--- config.mk ---
export PLATFORM = asap7
export DESIGN_NAME = ifetch_prefetch
export DESIGN_NICKNAME = d
export VERILOG_FILES = /design/src/rtl/ifetch_prefetch.sv
export SDC_FILE = /design/constraint.sdc
export NUM_CORES = 1
export LEC_CHECK = 0
export BUFFER_PORTS_ARGS = -buffer_cell BUFx2_ASAP7_75t_R
export CORE_UTILIZATION = 50
export CORNER = TC
export CTS_BUF_LIST = BUFx16f_ASAP7_75t_R
export DETAILED_ROUTE_END_ITERATION = 6
export PLACE_DENSITY = 0.69
export SYNTH_ARGS = -nofsm -noshare
export SYNTH_HDL_FRONTEND = slang
export SYNTH_SLANG_ARGS = --single-unit
--- constraint.sdc ---
# times in ps, capacitances in fF
create_clock -name clock -period 470 [get_ports clock]
set_input_delay 23.5 -clock clock [delete_from_list [all_inputs] [get_ports clock]]
set_output_delay 23.5 -clock clock [all_outputs]
set_load 5 [all_outputs]
--- src/rtl/ifetch_prefetch.sv ---
`default_nettype none
// ============================================================================
// Module      : ifetch_prefetch
// Description : Instruction fetch unit with a DEPTH-entry prefetch queue.
//               Issues one word read per cycle while the queue has room,
//               pushes the response one cycle later, and flushes on redirect.
// Revision    : 1.0 - initial release
// ============================================================================
module ifetch_prefetch #(
    parameter int                ADDR_W   = 32,
    parameter int                DEPTH    = 4,
    parameter logic [ADDR_W-1:0] RESET_PC = '0
) (
    input  logic              clock,
    input  logic              reset,
    input  logic              redirect_valid,
    input  logic [ADDR_W-1:0] redirect_pc,
    output logic              imem_en,
    output logic [ADDR_W-3:0] imem_addr,
    input  logic [31:0]       imem_rdata,
    output logic              out_valid,
    input  logic              out_ready,
    output logic [31:0]       out_instr,
    output logic [ADDR_W-1:0] out_pc,
    output logic [ADDR_W-1:0] out_link
);

    localparam int                c_PTR_W    = $clog2(DEPTH);
    localparam int                c_CNT_W    = $clog2(DEPTH + 1);
    localparam logic [c_PTR_W-1:0] c_LAST_PTR = c_PTR_W'(DEPTH - 1);
    localparam logic [c_CNT_W:0]   c_DEPTH_V  = (c_CNT_W + 1)'(DEPTH);

    logic [ADDR_W-1:0]  r_fetch_pc;
    logic [ADDR_W-1:0]  r_inflight_pc;
    logic               r_inflight;
    logic               r_kill;
    logic [c_PTR_W-1:0] r_rd_ptr;
    logic [c_PTR_W-1:0] r_wr_ptr;
    logic [c_CNT_W-1:0] r_count;
    logic [31:0]        r_mem_instr [DEPTH];
    logic [ADDR_W-1:0]  r_mem_pc    [DEPTH];
    logic [31:0]        r_hold_instr;
    logic [ADDR_W-1:0]  r_hold_pc;

    logic               w_head_valid;
    logic               w_pop;
    logic               w_push;
    logic [c_CNT_W:0]   w_occ;
    logic               w_unused_bits;

    // Pointers wrap at DEPTH, which may not be a power of two.
    function automatic logic [c_PTR_W-1:0] f_next_ptr(input logic [c_PTR_W-1:0] p);
        return (p == c_LAST_PTR) ? '0 : p + 1'b1;
    endfunction

    // Handshake, push qualification and issue decision; redirect overrides all.
    assign w_head_valid  = (r_count != '0);
    assign out_valid     = w_head_valid & ~reset;
    assign w_pop         = out_valid & out_ready & ~redirect_valid;
    assign w_push        = r_inflight & ~r_kill & ~redirect_valid & ~reset;
    assign w_occ         = {1'b0, r_count} + {{c_CNT_W{1'b0}}, r_inflight}
                         - {{c_CNT_W{1'b0}}, w_pop};
    assign imem_en       = ~reset & ~redirect_valid & (w_occ < c_DEPTH_V);
    assign imem_addr     = r_fetch_pc[ADDR_W-1:2];
    assign w_unused_bits = ^redirect_pc[1:0];

    // Head presentation: live FIFO head when valid, otherwise last shown value.
    assign out_instr = w_head_valid ? r_mem_instr[r_rd_ptr] : r_hold_instr;
    assign out_pc    = w_head_valid ? r_mem_pc[r_rd_ptr]    : r_hold_pc;
    assign out_link  = out_pc + ADDR_W'(4);

    // Fetch PC, in-flight tracking, kill flag, pointers and occupancy.
    always_ff @(posedge clock) begin
        if (reset) begin
            r_fetch_pc    <= RESET_PC;
            r_inflight    <= 1'b0;
            r_inflight_pc <= '0;
            r_kill        <= 1'b0;
            r_rd_ptr      <= '0;
            r_wr_ptr      <= '0;
            r_count       <= '0;
        end else if (redirect_valid) begin
            r_fetch_pc <= {redirect_pc[ADDR_W-1:2], 2'b00};
            r_kill     <= r_inflight;
            r_inflight <= 1'b0;
            r_rd_ptr   <= '0;
            r_wr_ptr   <= '0;
            r_count    <= '0;
        end else begin
            r_kill <= 1'b0;
            if (imem_en) begin
                r_fetch_pc    <= r_fetch_pc + ADDR_W'(4);
                r_inflight    <= 1'b1;
                r_inflight_pc <= r_fetch_pc;
            end else begin
                r_inflight    <= 1'b0;
            end
            if (w_push) r_wr_ptr <= f_next_ptr(r_wr_ptr);
            if (w_pop)  r_rd_ptr <= f_next_ptr(r_rd_ptr);
            case ({w_push, w_pop})
                2'b10:   r_count <= r_count + 1'b1;
                2'b01:   r_count <= r_count - 1'b1;
                default: r_count <= r_count;
            endcase
        end
    end

    // Queue storage; written only by qualified pushes so needs no reset.
    always_ff @(posedge clock) begin
        if (w_push) begin
            r_mem_instr[r_wr_ptr] <= imem_rdata;
            r_mem_pc[r_wr_ptr]    <= r_inflight_pc;
        end
    end

    // Remember the most recently presented head so outputs hold when empty.
    always_ff @(posedge clock) begin
        if (reset) begin
            r_hold_instr <= '0;
            r_hold_pc    <= '0;
        end else if (w_head_valid) begin
            r_hold_instr <= r_mem_instr[r_rd_ptr];
            r_hold_pc    <= r_mem_pc[r_rd_ptr];
        end
    end

endmodule
`default_nettype wire

---- Word level (Yosys, flattened, before mapping) ----
Memories as Yosys holds them, arrays and structs flattened. A register that Yosys moved wholly into a read port is not among the register bits.
Cells that the tools add are included.
operators by class
  magnitude comparators ................... 1
  eq/ne operators ......................... 4
  bitwise logic cells ..................... 11
  mux-type cells .......................... 14
  reduce and logical (&&, ||, !) cells .... 6
  $add $sub $neg .......................... 8
operators by type and width
  operator                                            count
  2-to-1 mux 32 bit                                   4
  adder 32 x 3 -> 32 bit, second input constant       2
  2-to-1 mux 2 bit                                    6
  bitwise AND 1 bit                                   8
  == test 2 bit, second input constant                3
  case mux 3 bit (2 select lines)                     1
  adder 2 x 1 -> 2 bit, second input constant         2
  adder 3 x 1 -> 4 bit                                1
  < comparator 4 x 3 -> 1 bit, second input constant  1
  nonzero test 2 bit                                  2
  OR reduction 2 bit                                  2
  subtractor 4 x 1 -> 4 bit                           1
  adder 3 x 1 -> 3 bit, second input constant         1
  2-to-1 mux 1 bit                                    3
  NOT 1 bit                                           3
  nonzero test 3 bit                                  1
  subtractor 3 x 1 -> 3 bit, second input constant    1
  == test 2 x 1 -> 1 bit, second input constant       1
  AND reduction 2 bit                                 1
storage, ports and cells
  word-level logic and storage cells ...... 56
  bits of input ports ..................... 68
  bits in writable memories ............... 256
  memories kept ........................... 2
  register bits ........................... 137
  output and inout bits ................... 128
memory list
  name         words  width  read ports  clocked after Yosys merged registers in  wr ports  line  text
  r_mem_instr  4      32     1           1                                        1         40    logic [31:0] r_mem_instr [DEPTH];
  r_mem_pc     4      32     1           1                                        1         41    logic [ADDR_W-1:0] r_mem_pc [DEPTH];

---- Logic depth before layout (Yosys ltp) ----
Gate-level depths: netlist of run 1.
  word-level depth ........................ 9
  gate-level depth with buffers ........... 12
  depth with buffers taken out ............ 7

---- Worst setup path before layout of run 1 ----
Ideal clock, no wire load.
  path kind ............................... flip-flop to output port
  from .................................... reg r_count[0]
  to ...................................... out out_link[31]
  slack ................................... 72.9 ps
  path buffers ............................ 5
  data arrival time ....................... 373.6 ps
  data required time ...................... 446.5 ps
  cell stages (with the launch flop) ...... 12
  cells stage by stage .................... DFFHQNx1 BUFx6f AND3x2 BUFx12f BUFx12f OA31x2 AND4x1 BUFx6f AND4x1 BUFx6f AND3x1 XOR2x1
between the ends
  longest elaborated chain between the ends .. 3
ends and longest elaborated chain
  element                 line  text
  from (decl)             39    logic [c_CNT_W-1:0] r_count;
  from (signal assigned)  101   2'b10: r_count <= r_count + 1'b1;
  from (signal assigned)  102   2'b01: r_count <= r_count - 1'b1;
  from (signal assigned)  103   default: r_count <= r_count;
  nonzero test 3 bit      57    assign w_head_valid = (r_count != '0);
  2-to-1 mux 32 bit       n/a
  via out_pc[5]           24    output logic [ADDR_W-1:0] out_pc,
  adder 32 x 3 -> 32 bit  70    assign out_link = out_pc + ADDR_W'(4);
  to (decl)               25    output logic [ADDR_W-1:0] out_link
The timed path passes the listed nets, and every way through them passes these cells.

==> results of run 1 <==
## worst paths after layout
path	end	slack, ps	depth (start not counted)
setup / recovery	out_link[31]	-16	9
hold / removal	r_mem_instr[1][12]	2	4
setup reg to reg	r_fetch_pc[27]	75	7
hold reg to reg	r_mem_pc[0][30]	54	1
## stage by stage
step | area, um^2 | setup slack, ps | hold slack (ps)
after global placement | 271 | 37.0 | 51.3
after floorplan | 261 | 72.9 | 31.7
final | 291 | -16.0 | 2.32
after detailed placement | 271 | 33.9 | 52.1
after CTS | 289 | -15.3 | 0.0473
after global routing | 291 | -26.6 | 1.08
## cell families after synthesis
logic type | after synthesis
xor+xnor | 27
buf+inv | 333
flops | 383
simple gates | 648
compound gates | 605
## critical path: stages (launching register included)
cell      delay [ps]
DFFHQNx3          80
BUFx12f           28
BUFx16f           26
BUFx6f            45
OA211x2           49
OR3x1             39
AND2x2            28
AND3x1            21
XOR2x1            25
BUFx3             25
## sequential cells by signal, indices dropped and copies added (netlist names), named ones only
register / count
r_count: 3
r_fetch_pc: 30
r_hold_instr: 32
r_hold_pc: 32
r_inflight: 1
r_inflight_pc: 30
r_kill: 1
r_mem_instr: 128
r_mem_pc: 120
r_rd_ptr: 2
r_wr_ptr: 2
## placed cells by master (no fill, tap or decap), drive strengths merged, types with 5 or more instances in the layout
master  count
INV       192
AND3       55
AND4       24
AOI21     105
XNOR2      14
OAI21       5
NAND2     227
OR5         5
NOR2      121
OA21       96
OR3        18
AO32       17
OA211     150
DFFHQN    383
XOR2       13
OA31       28
BUF       380
OR4         6
AO21      194
AND2      186
## layout make-up
| class | instances | area share [%] |
|---|---|---|
| clock buffer | 21 | 2.31 |
| clock inverter | 15 | 0.315 |
| tap | 168 | 1.68 |
| inverter | 177 | 2.68 |
| multi-input combinational | 1280 | 44.5 |
| timing repair buffer | 359 | 10.1 |
| sequential | 383 | 38.3 |
## metal layers
metal / vias to the layer above / part of all wire [%] / track usage [%]
M5: 0 / 2.0 / 1.55
M4: 124 / 8.6 / 2.02
M6: 0 / 0 / 0
M3: 859 / 48 / 21.0
M1: 7099 / - / -
M7: - / 0 / 0
M2: 9941 / 42 / 25.8
## timing repair
item,4_1_cts,5_1_grt
endpoints found under the hold margin,157,0
pin swaps,7,4
setup buffers,6,7
hold buffers,114,0
resized for setup,37,29
cloned,1,1
setup endpoints to repair,22,50
## power by group through the flow
| stage | Combinational (uW) | Clock (uW) | Sequential (uW) |
|---|---|---|---|
| 2_1_floorplan | 332 | 0 | 1170 |
| 3_3_place_gp | 392 | 0 | 1180 |
| 3_5_place_dp | 396 | 0 | 1180 |
| 4_1_cts | 417 | 660 | 1150 |
| 5_1_grt | 442 | 684 | 1160 |
| 6_report | 420 | 653 | 1150 |
## Yosys cell counts
master    count  area [um^2]
XOR2x1        2        0.350
OA222x2       1        0.175
OR2x2         4        0.350
DFFHQNx1    383          112
BUFx6f        9         1.31
AOI22x1       1        0.146
OA31x2       28         6.12
NAND2x1     227         19.9
INVx1       177         7.74
AND3x2        1        0.102
OAI21x1       5        0.583
AO221x1       2        0.292
BUFx12f       3        0.787
OR5x1         5        0.583
AND2x2      186         16.3
AND5x1        1        0.117
AO21x1      194         17.0
AO31x2        1        0.233
AND3x1       54         4.72
NAND3x1       1        0.160
AND4x1       24         2.45
OAI22x1       1        0.146
OA21x2       96         9.80
OR4x1         6        0.612
XOR2x2       11         1.76
AO32x1       17         1.98
BUFx3        10        0.875
AO22x1        3        0.394
OR3x1        18         1.57
XNOR2x2      14         2.25
OA22x2        1        0.146
BUFx2       134         9.77
NOR2x1      121         10.6
OA211x2     150         17.5
AOI21x1     105         12.2
==> impl_metrics.tcl, run 1 <==
set metrics [dict create \
    status "finished with violations" \
    failed_checks "setup timing" \
    reg2reg_from "r_fetch_pc[3]" \
    cts_sinks 383 \
    worstHoldPathType "primary input to register" \
    dp_cells 2238 \
    synth_nets 2064 \
    dp_hpwl_um 3380 \
    critical_path_class "register to primary output" \
    grt_usage_pct 10.4 \
    holdCritStartpoint "imem_rdata[12]" \
    grt_pass1_vias 16500 \
    grt_first_pass_wirelength_um 8460 \
    synth-seq-cells 383 \
    drive_gt1_share_pct 40.4 \
    fmax_mhz 2060 \
    share_comb_of_total_power_pct 18.9 \
    postRouteWirelength_um 5450 \
    die-area_um2 617 \
    hold_viol_final 0 \
    yosysSeqAreaShare_pct 42.8 \
    core_um2 517 \
    finalSetupViolations 11 \
    dr.first_iter.drc_count 413 \
    arrival_ps 463 \
    syn2layout_area_growth_pct 11.8 \
    cts_inserted_buffers 21 \
    rsz0062_at_grt "true" \
    wl_per_cell_um 2.27 \
    synth_comb_area_leader "compound AO/OA/AOI/OAI gates" \
    cap_violations 0 \
    final_nets 2290 \
    grt_max_degree 117 \
    period_share_pct 103 \
    totalNegativeSetupSlack_ps -77.6 \
    gp_congestion 0.545 \
    clk_pin_slew_worst_paths_ps 19 \
    die_h_um 24.8 \
    clk_latency_ps 74 \
    clock_power_share_pct 29.3 \
    grt_overflow 0 \
    netlist_area_um2 261 \
    switching_share_pct 26.9 \
    clock_path_buffers 3 \
    synth_fa_ha_area_share_pct 0 \
    worstMarginPinSlew_ps 238 \
    crit_fanout 70 \
    drc_errors 0 \
    ir_drop_mv 2.99 \
    intPower_uw 1630 \
    drtAntennaViolNets 0 \
    synth-simple-area-share_pct 22.0 \
    slew_headroom_pct 25.6 \
    multiInputGateArea_um2 130 \
    rows 84 \
    finalNonFillerCells 2403 \
    synth_cells 1996 \
    port_buffers 193 \
    timing.final.crit_period_ps 486 \
    firstDrtPassIters 4 \
    fill_cells 2643 \
    yosys_warnings 1 \
    viasPerCell 7.50 \
    m2Wirelength_um 2270 \
    start_util_pct 50.4 \
    crit_path_end_kind "primary output" \
    m4_length_um 466 \
    io_pins 196 \
    utilization_pct 56.4 \
    critPathLaunchType "register" \
    seq_area_um2 112 \
    finClkSkew_ps 8.07 \
    vias 18000 \
    insertedDiodeCount 0 \
    die_w_um 24.8 \
    power.density_nw_per_um2 7640 \
    p_switching_uw 600 \
    synthXorXnorAreaFrac_pct 1.67 \
    postSynthAreaPerCell_um2 0.131 \
    slew_viol_final 0 \
    sequentialPowerShare_pct 51.8 \
    wl_m3_um 2610 \
    finalPower_uw 2230 \
    htreeDepth 1 \
    cts-root-buf "BUFx16f" \
    final.setup.worst_slack_ps -16.0 \
    leakage_uw 0.286 \
    cp.required_ps 447 \
    synth_compound_area_share_pct 25.6 \
    yosysUniqueCellTypes 35 \
    cts_tree "built" \
]
Note: power is estimated with default switching activity, not from simulation.
==> run 2: changes to the inputs <==
CORE_ASPECT_RATIO = 0.7   (was default)
==> run 2 against run 1 <==
  * The run still ends with setup timing unresolved
  * Sequential share of layout area fell by 0.75 points
  * Global-route usage increased by 0.34 points
  * Sequential power about the same
  * Highest routed layer unchanged
==> impl_metrics.tcl, run 2 (synthesized netlist as in run 1, its figures left out) <==
set metrics [dict create \
    cts-root-buf "BUFx16f" \
    firstDrtPassIters 4 \
    cts_sinks 383 \
    crit_top_cell "AND4x2" \
    cap_violations 0 \
    die_w_um 29.3 \
    finalPower_uw 2280 \
    power.density_nw_per_um2 7670 \
    finalNonFillerCells 2451 \
    layout_common_cells "DFFHQNx1, BUFx2, NAND2x1" \
    failed_checks "setup timing" \
    clk_pin_slew_worst_paths_ps 18 \
    cp.required_ps 447 \
    die_h_um 21.1 \
    critical_path_class "register to primary output" \
    seq_area_um2 112 \
    dr.first_iter.drc_count 431 \
    worstHoldPathType "primary input to register" \
    period_share_pct 103 \
    drtAntennaViolNets 0 \
    grt_usage_pct 10.7 \
    dp_cells 2247 \
    grt_overflow 0 \
    leakage_uw 0.299 \
    finClkSkew_ps 8.31 \
    wl_per_cell_um 2.36 \
    start_util_pct 50.7 \
    rows 70 \
    fmax_mhz 2060 \
    insertedDiodeCount 0 \
    cts_inserted_buffers 20 \
    drc_errors 0 \
    timing.final.crit_period_ps 486 \
    top_register "r_mem_instr" \
    crit_fanout 8 \
    slew_headroom_pct 40.1 \
    ir_drop_mv 6.70 \
    reg2reg_from "r_count[2]" \
    drive_gt1_share_pct 41.6 \
    port_buffers 193 \
    grt_max_degree 84 \
    worst_path_max_delay_cell "DFFHQNx3" \
    clk_latency_ps 76 \
    path_buf_inv 3 \
    largest_reg_flops 128 \
    fill_cells 2652 \
    htreeDepth 1 \
    rsz0062_at_grt "true" \
    grt_first_pass_wirelength_um 8770 \
    die-area_um2 618 \
    cp_top_family "simple AND/OR/NAND/NOR gates" \
    crit_path_end_kind "primary output" \
    finalSetupViolations 11 \
    hold_viol_final 0 \
    status "finished with violations" \
    grt_pass1_vias 16600 \
    viasPerCell 7.56 \
    cpPeakStageDelay_ps 77 \
    syn2layout_area_growth_pct 14.1 \
    top_regs "r_mem_instr x128, r_mem_pc x120" \
    postRouteWirelength_um 5780 \
    critPathLaunchType "register" \
    worstMarginPinSlew_ps 192 \
    final_nets 2330 \
    vias 18500 \
    final.setup.worst_slack_ps -16.2 \
    io_pins 196 \
    multiInputGateArea_um2 129 \
    core_um2 514 \
    cp_cell_sequence "BUFx6f > BUFx12f > NAND2x1 > OA211x2 > OA31x2 > AND4x2 > AND4x2 > AND3x1 > XOR2x1 > BUFx3" \
    holdCritStartpoint "imem_rdata[28]" \
    clock_path_buffers 3 \
    arrival_ps 463 \
    cts_tree "built" \
    gp_congestion 0.551 \
    dp_hpwl_um 3560 \
    slew_viol_final 0 \
    final_common_cell "DFFHQNx1" \
]
## run 2: cell types whose count changed in the layout (fill, tap and decap cells not counted), sizes merged
cell	delta
INV	-4
BUF	+44
## run 2: report_power, final
| group | leakage [uW] | internal (uW) | total, uW | switching [uW] |
|---|---|---|---|---|
| Sequential | 0.0849 | 1090 | 1150 | 67.0 |
| Clock | 0.0129 | 358 | 696 | 337 |
| Combinational | 0.202 | 229 | 432 | 202 |
| Total | 0.299 | 1670 | 2280 | 607 |
## run 2: path summary, 6_finish.rpt
kind,end,slack (ps),cells past startpoint
max,out_link[31],-16,10
min,r_mem_instr[1][28],5,4
max reg2reg,r_fetch_pc[7],63,11
min reg2reg,r_mem_pc[2][31],53,1
## run 2: per-stage QoR
step	instance area (um^2)	util, %	setup TNS (ps)	setup slack [ps]	hold slack, ps
after CTS	293	57.0	-114	-17.2	0.985
after global routing	297	57.8	-333	-31.1	0.550
after floorplan	261	-	0	72.9	31.7
after detailed placement	272	52.8	0	28.3	51.9
final	297	57.8	-78.8	-16.2	5.12
after global placement	272	52.8	0	31.1	51.1
## run 2: tightest hold or removal path: stages
cell,delay (ps)
BUFx2,15
BUFx2,20
AND3x1,17
AO21x1,18
## run 2: cell type report
class	count	area share [%]
Clock buffer	24	2.59
Timing Repair Buffer	400	11.7
Tap cell	176	1.73
Sequential cell	383	37.6
Multi-Input combinational cell	1280	43.5
Inverter	177	2.64
Clock inverter	11	0.226
## run 2: layer usage
| layer | wire length (um) | GRT usage (%) | up-vias |
|---|---|---|---|
| M7 | 0 | 0 | - |
| M6 | 0 | 0 | 0 |
| M5 | 143 | 1.78 | 0 |
| M4 | 545 | 2.17 | 153 |
| M3 | 2520 | 19.5 | 1054 |
| M2 | 2570 | 29.2 | 10100 |
| M1 | - | - | 7177 |
## run 2: repair_timing
| item | CTS | global route |
|---|---|---|
| cloned | 6 | 2 |
| hold endpoints to repair | 158 | 1 |
| gates resized for setup | 46 | 37 |
| hold buffers | 121 | 1 |
| setup endpoints to repair | 26 | 22 |
| setup buffers | 14 | 25 |
| pin swaps | 10 | 22 |
==> run 3: changes to the inputs <==
PLACE_DENSITY = 0.72   (was 0.69)
clock period = 440 ps   (was 470 ps; I/O delays follow)
==> run 3 against run 2 <==
  * Non-clock buffer count shrank 35
  * First-iteration DRC count up 8.4%
  * Setup slack worse by 22 ps
  * Sequential cell count stayed put
  * Routed wire length decreased by 3.3%
  * Hold slack got worse by 3.7 ps
  * The flow still finishes with violations (setup timing)
  * Sequential share of layout area is 0.57 points higher
  * Die area unchanged
  * Register-to-register slack got worse by 16 ps
  * Core utilization is 0.87 points lower
  * Combinational power increased by 5.1%
  * Clock-buffer cell count stayed put
==> impl_metrics.tcl, run 3 (synthesized netlist as in run 1, its figures left out) <==
set metrics [dict create \
    worstMarginPinSlew_ps 169 \
    m2Wirelength_um 2450 \
    die-area_um2 618 \
    switching_share_pct 26.7 \
    timing.final.crit_period_ps 478 \
    vias 18300 \
    p_switching_uw 650 \
    cap_violations 0 \
    insertedDiodeCount 0 \
    finalPower_uw 2430 \
    sequentialPowerShare_pct 50.4 \
    leakage_uw 0.290 \
    start_util_pct 50.7 \
    worstRegToRegCells 10 \
    wl_m3_um 2410 \
    firstDrtPassIters 4 \
    final_common_cell "DFFHQNx1" \
    ir_drop_mv 3.60 \
    grt_usage_pct 10.5 \
    power.density_nw_per_um2 8310 \
    final_nets 2295 \
    largest_reg_flops 128 \
    grt_max_degree 124 \
    finalSetupViolations 24 \
    reg2reg_from "r_count[0]" \
    cts_sinks 383 \
    status "finished with violations" \
    gp_congestion 0.557 \
    crit_fanout 7 \
    clk_latency_ps 75 \
    cts-root-buf "BUFx16f" \
    core_um2 514 \
    die_w_um 29.3 \
    drc_errors 0 \
    cts_tree "built" \
    cp.required_ps 418 \
    wl_per_cell_um 2.31 \
    intPower_uw 1780 \
    grt_overflow 0 \
    m4_length_um 588 \
    clock_power_share_pct 30.9 \
    drtAntennaViolNets 0 \
    grt_first_pass_wirelength_um 8660 \
    syn2layout_area_growth_pct 12.4 \
    drive_gt1_share_pct 40.4 \
    port_buffers 193 \
    postLayoutCellArea_um2 293 \
    die_h_um 21.1 \
    r2r-end "r_fetch_pc[21]" \
    dp_hpwl_um 3510 \
    postRouteWirelength_um 5600 \
    critical_path_class "register to primary output" \
    clk_pin_slew_worst_paths_ps 22 \
    critPathLaunchType "register" \
    top_regs "r_mem_instr x128, r_mem_pc x120" \
    grt_pass1_vias 16700 \
    layout_common_cells "DFFHQNx1, BUFx2, NAND2x1" \
    top_register "r_mem_instr" \
    rsz0062_at_grt "true" \
    viasPerCell 7.58 \
    r2r_slack_ps 47 \
    dr.first_iter.drc_count 467 \
    worstHoldPathType "primary input to register" \
    htreeDepth 1 \
    share_comb_of_total_power_pct 18.7 \
    rows 70 \
    io_pins 196 \
    slew_viol_final 0 \
    cts_inserted_buffers 20 \
    slew_headroom_pct 47.1 \
    arrival_ps 456 \
    fill_cells 2612 \
    period_share_pct 109 \
    crit_path_end_kind "primary output" \
    failed_checks "setup timing" \
    clock_path_buffers 3 \
    endpoint "out_link[31]" \
    final.setup.worst_slack_ps -38.5 \
    finClkSkew_ps 7.62 \
    postPlaceCellArea_um2 272 \
    hold_viol_final 0 \
    fmax_mhz 2090 \
]
run 3: cell count changes in the layout (fill, tap and decap cells not counted), sizes merged:
cell / change
BUF: -35
INV: +1
run 3: timing repair:
action / 4_1_cts / 5_1_grt
setup endpoints to repair: 59 / 56
gates cloned: 5 / 0
pin swaps: 11 / 4
hold endpoints to repair: 158 / 1
setup buffers: 9 / 4
resized for setup: 59 / 22
hold buffers: 108 / 1
run 3: power by group through the flow:
stage               Clock, uW  Combinational, uW  Sequential (uW)
floorplan                   0                355             1250
global placement            0                423             1260
detailed placement          0                427             1260
CTS                       756                452             1230
global route              785                476             1230
finish                    752                454             1230
run 3: worst min-delay path by stage:
stage	endpoint	start	slack, ps	cells past startpoint
6_report	r_fetch_pc[31]	redirect_pc[31]	1	4
5_1_grt	r_fetch_pc[6]	redirect_pc[6]	0.8	4
4_1_cts	r_mem_instr[0][16]	imem_rdata[16]	0.7	4
3_5_place_dp	r_fetch_pc[7]	redirect_pc[7]	50	3
3_3_place_gp	r_fetch_pc[7]	redirect_pc[7]	49	3
2_1_floorplan	r_mem_instr[0][0]	imem_rdata[0]	30	1
run 3: cell type report:
type	instances	area [um^2]	share of cell area (%)
Tap cell	176	5.13	1.75
Sequential cell	383	112	38.2
Inverter	177	7.80	2.66
Timing Repair Buffer	365	30.8	10.5
Clock inverter	12	0.860	0.294
Clock buffer	24	7.70	2.63
Multi-Input combinational cell	1280	129	44.0
run 3: metal layers:
layer  part of all wire (%)  GRT usage [%]  up-vias
M4                       11           2.59      149
M3                       43           18.9     1047
M2                       44           28.6    10000
M7                        0              0        -
M1                        -              -     7108
M6                        0              0        0
M5                      2.6           1.74        0
run 3: critical path, cell delays in order (launching register included):
cell and delay (ps):
DFFHQNx3 76, BUFx12f 27, BUFx12f 22, NAND2x1 9, OA211x2 28, OA31x2 28
AND4x2 46, AND4x2 54, AND3x1 35, XOR2x1 23, BUFx3 25
run 3: per-stage QoR:
| step | setup TNS, ps | util, % | std cells | hold slack (ps) | setup slack (ps) |
|---|---|---|---|---|---|
| 3_3_place_gp | 0 | 52.9 | 2254 | 49.4 | 13.7 |
| 2_1_floorplan | 0 | - | 1996 | 30.2 | 44.4 |
| 6_report | -531 | 56.9 | 2417 | 1.45 | -38.5 |
| 5_1_grt | -978 | 56.9 | 2417 | 0.782 | -55.7 |
| 3_5_place_dp | 0 | 52.9 | 2254 | 50.0 | 8.14 |
| 4_1_cts | -664 | 56.7 | 2412 | 0.711 | -43.9 |
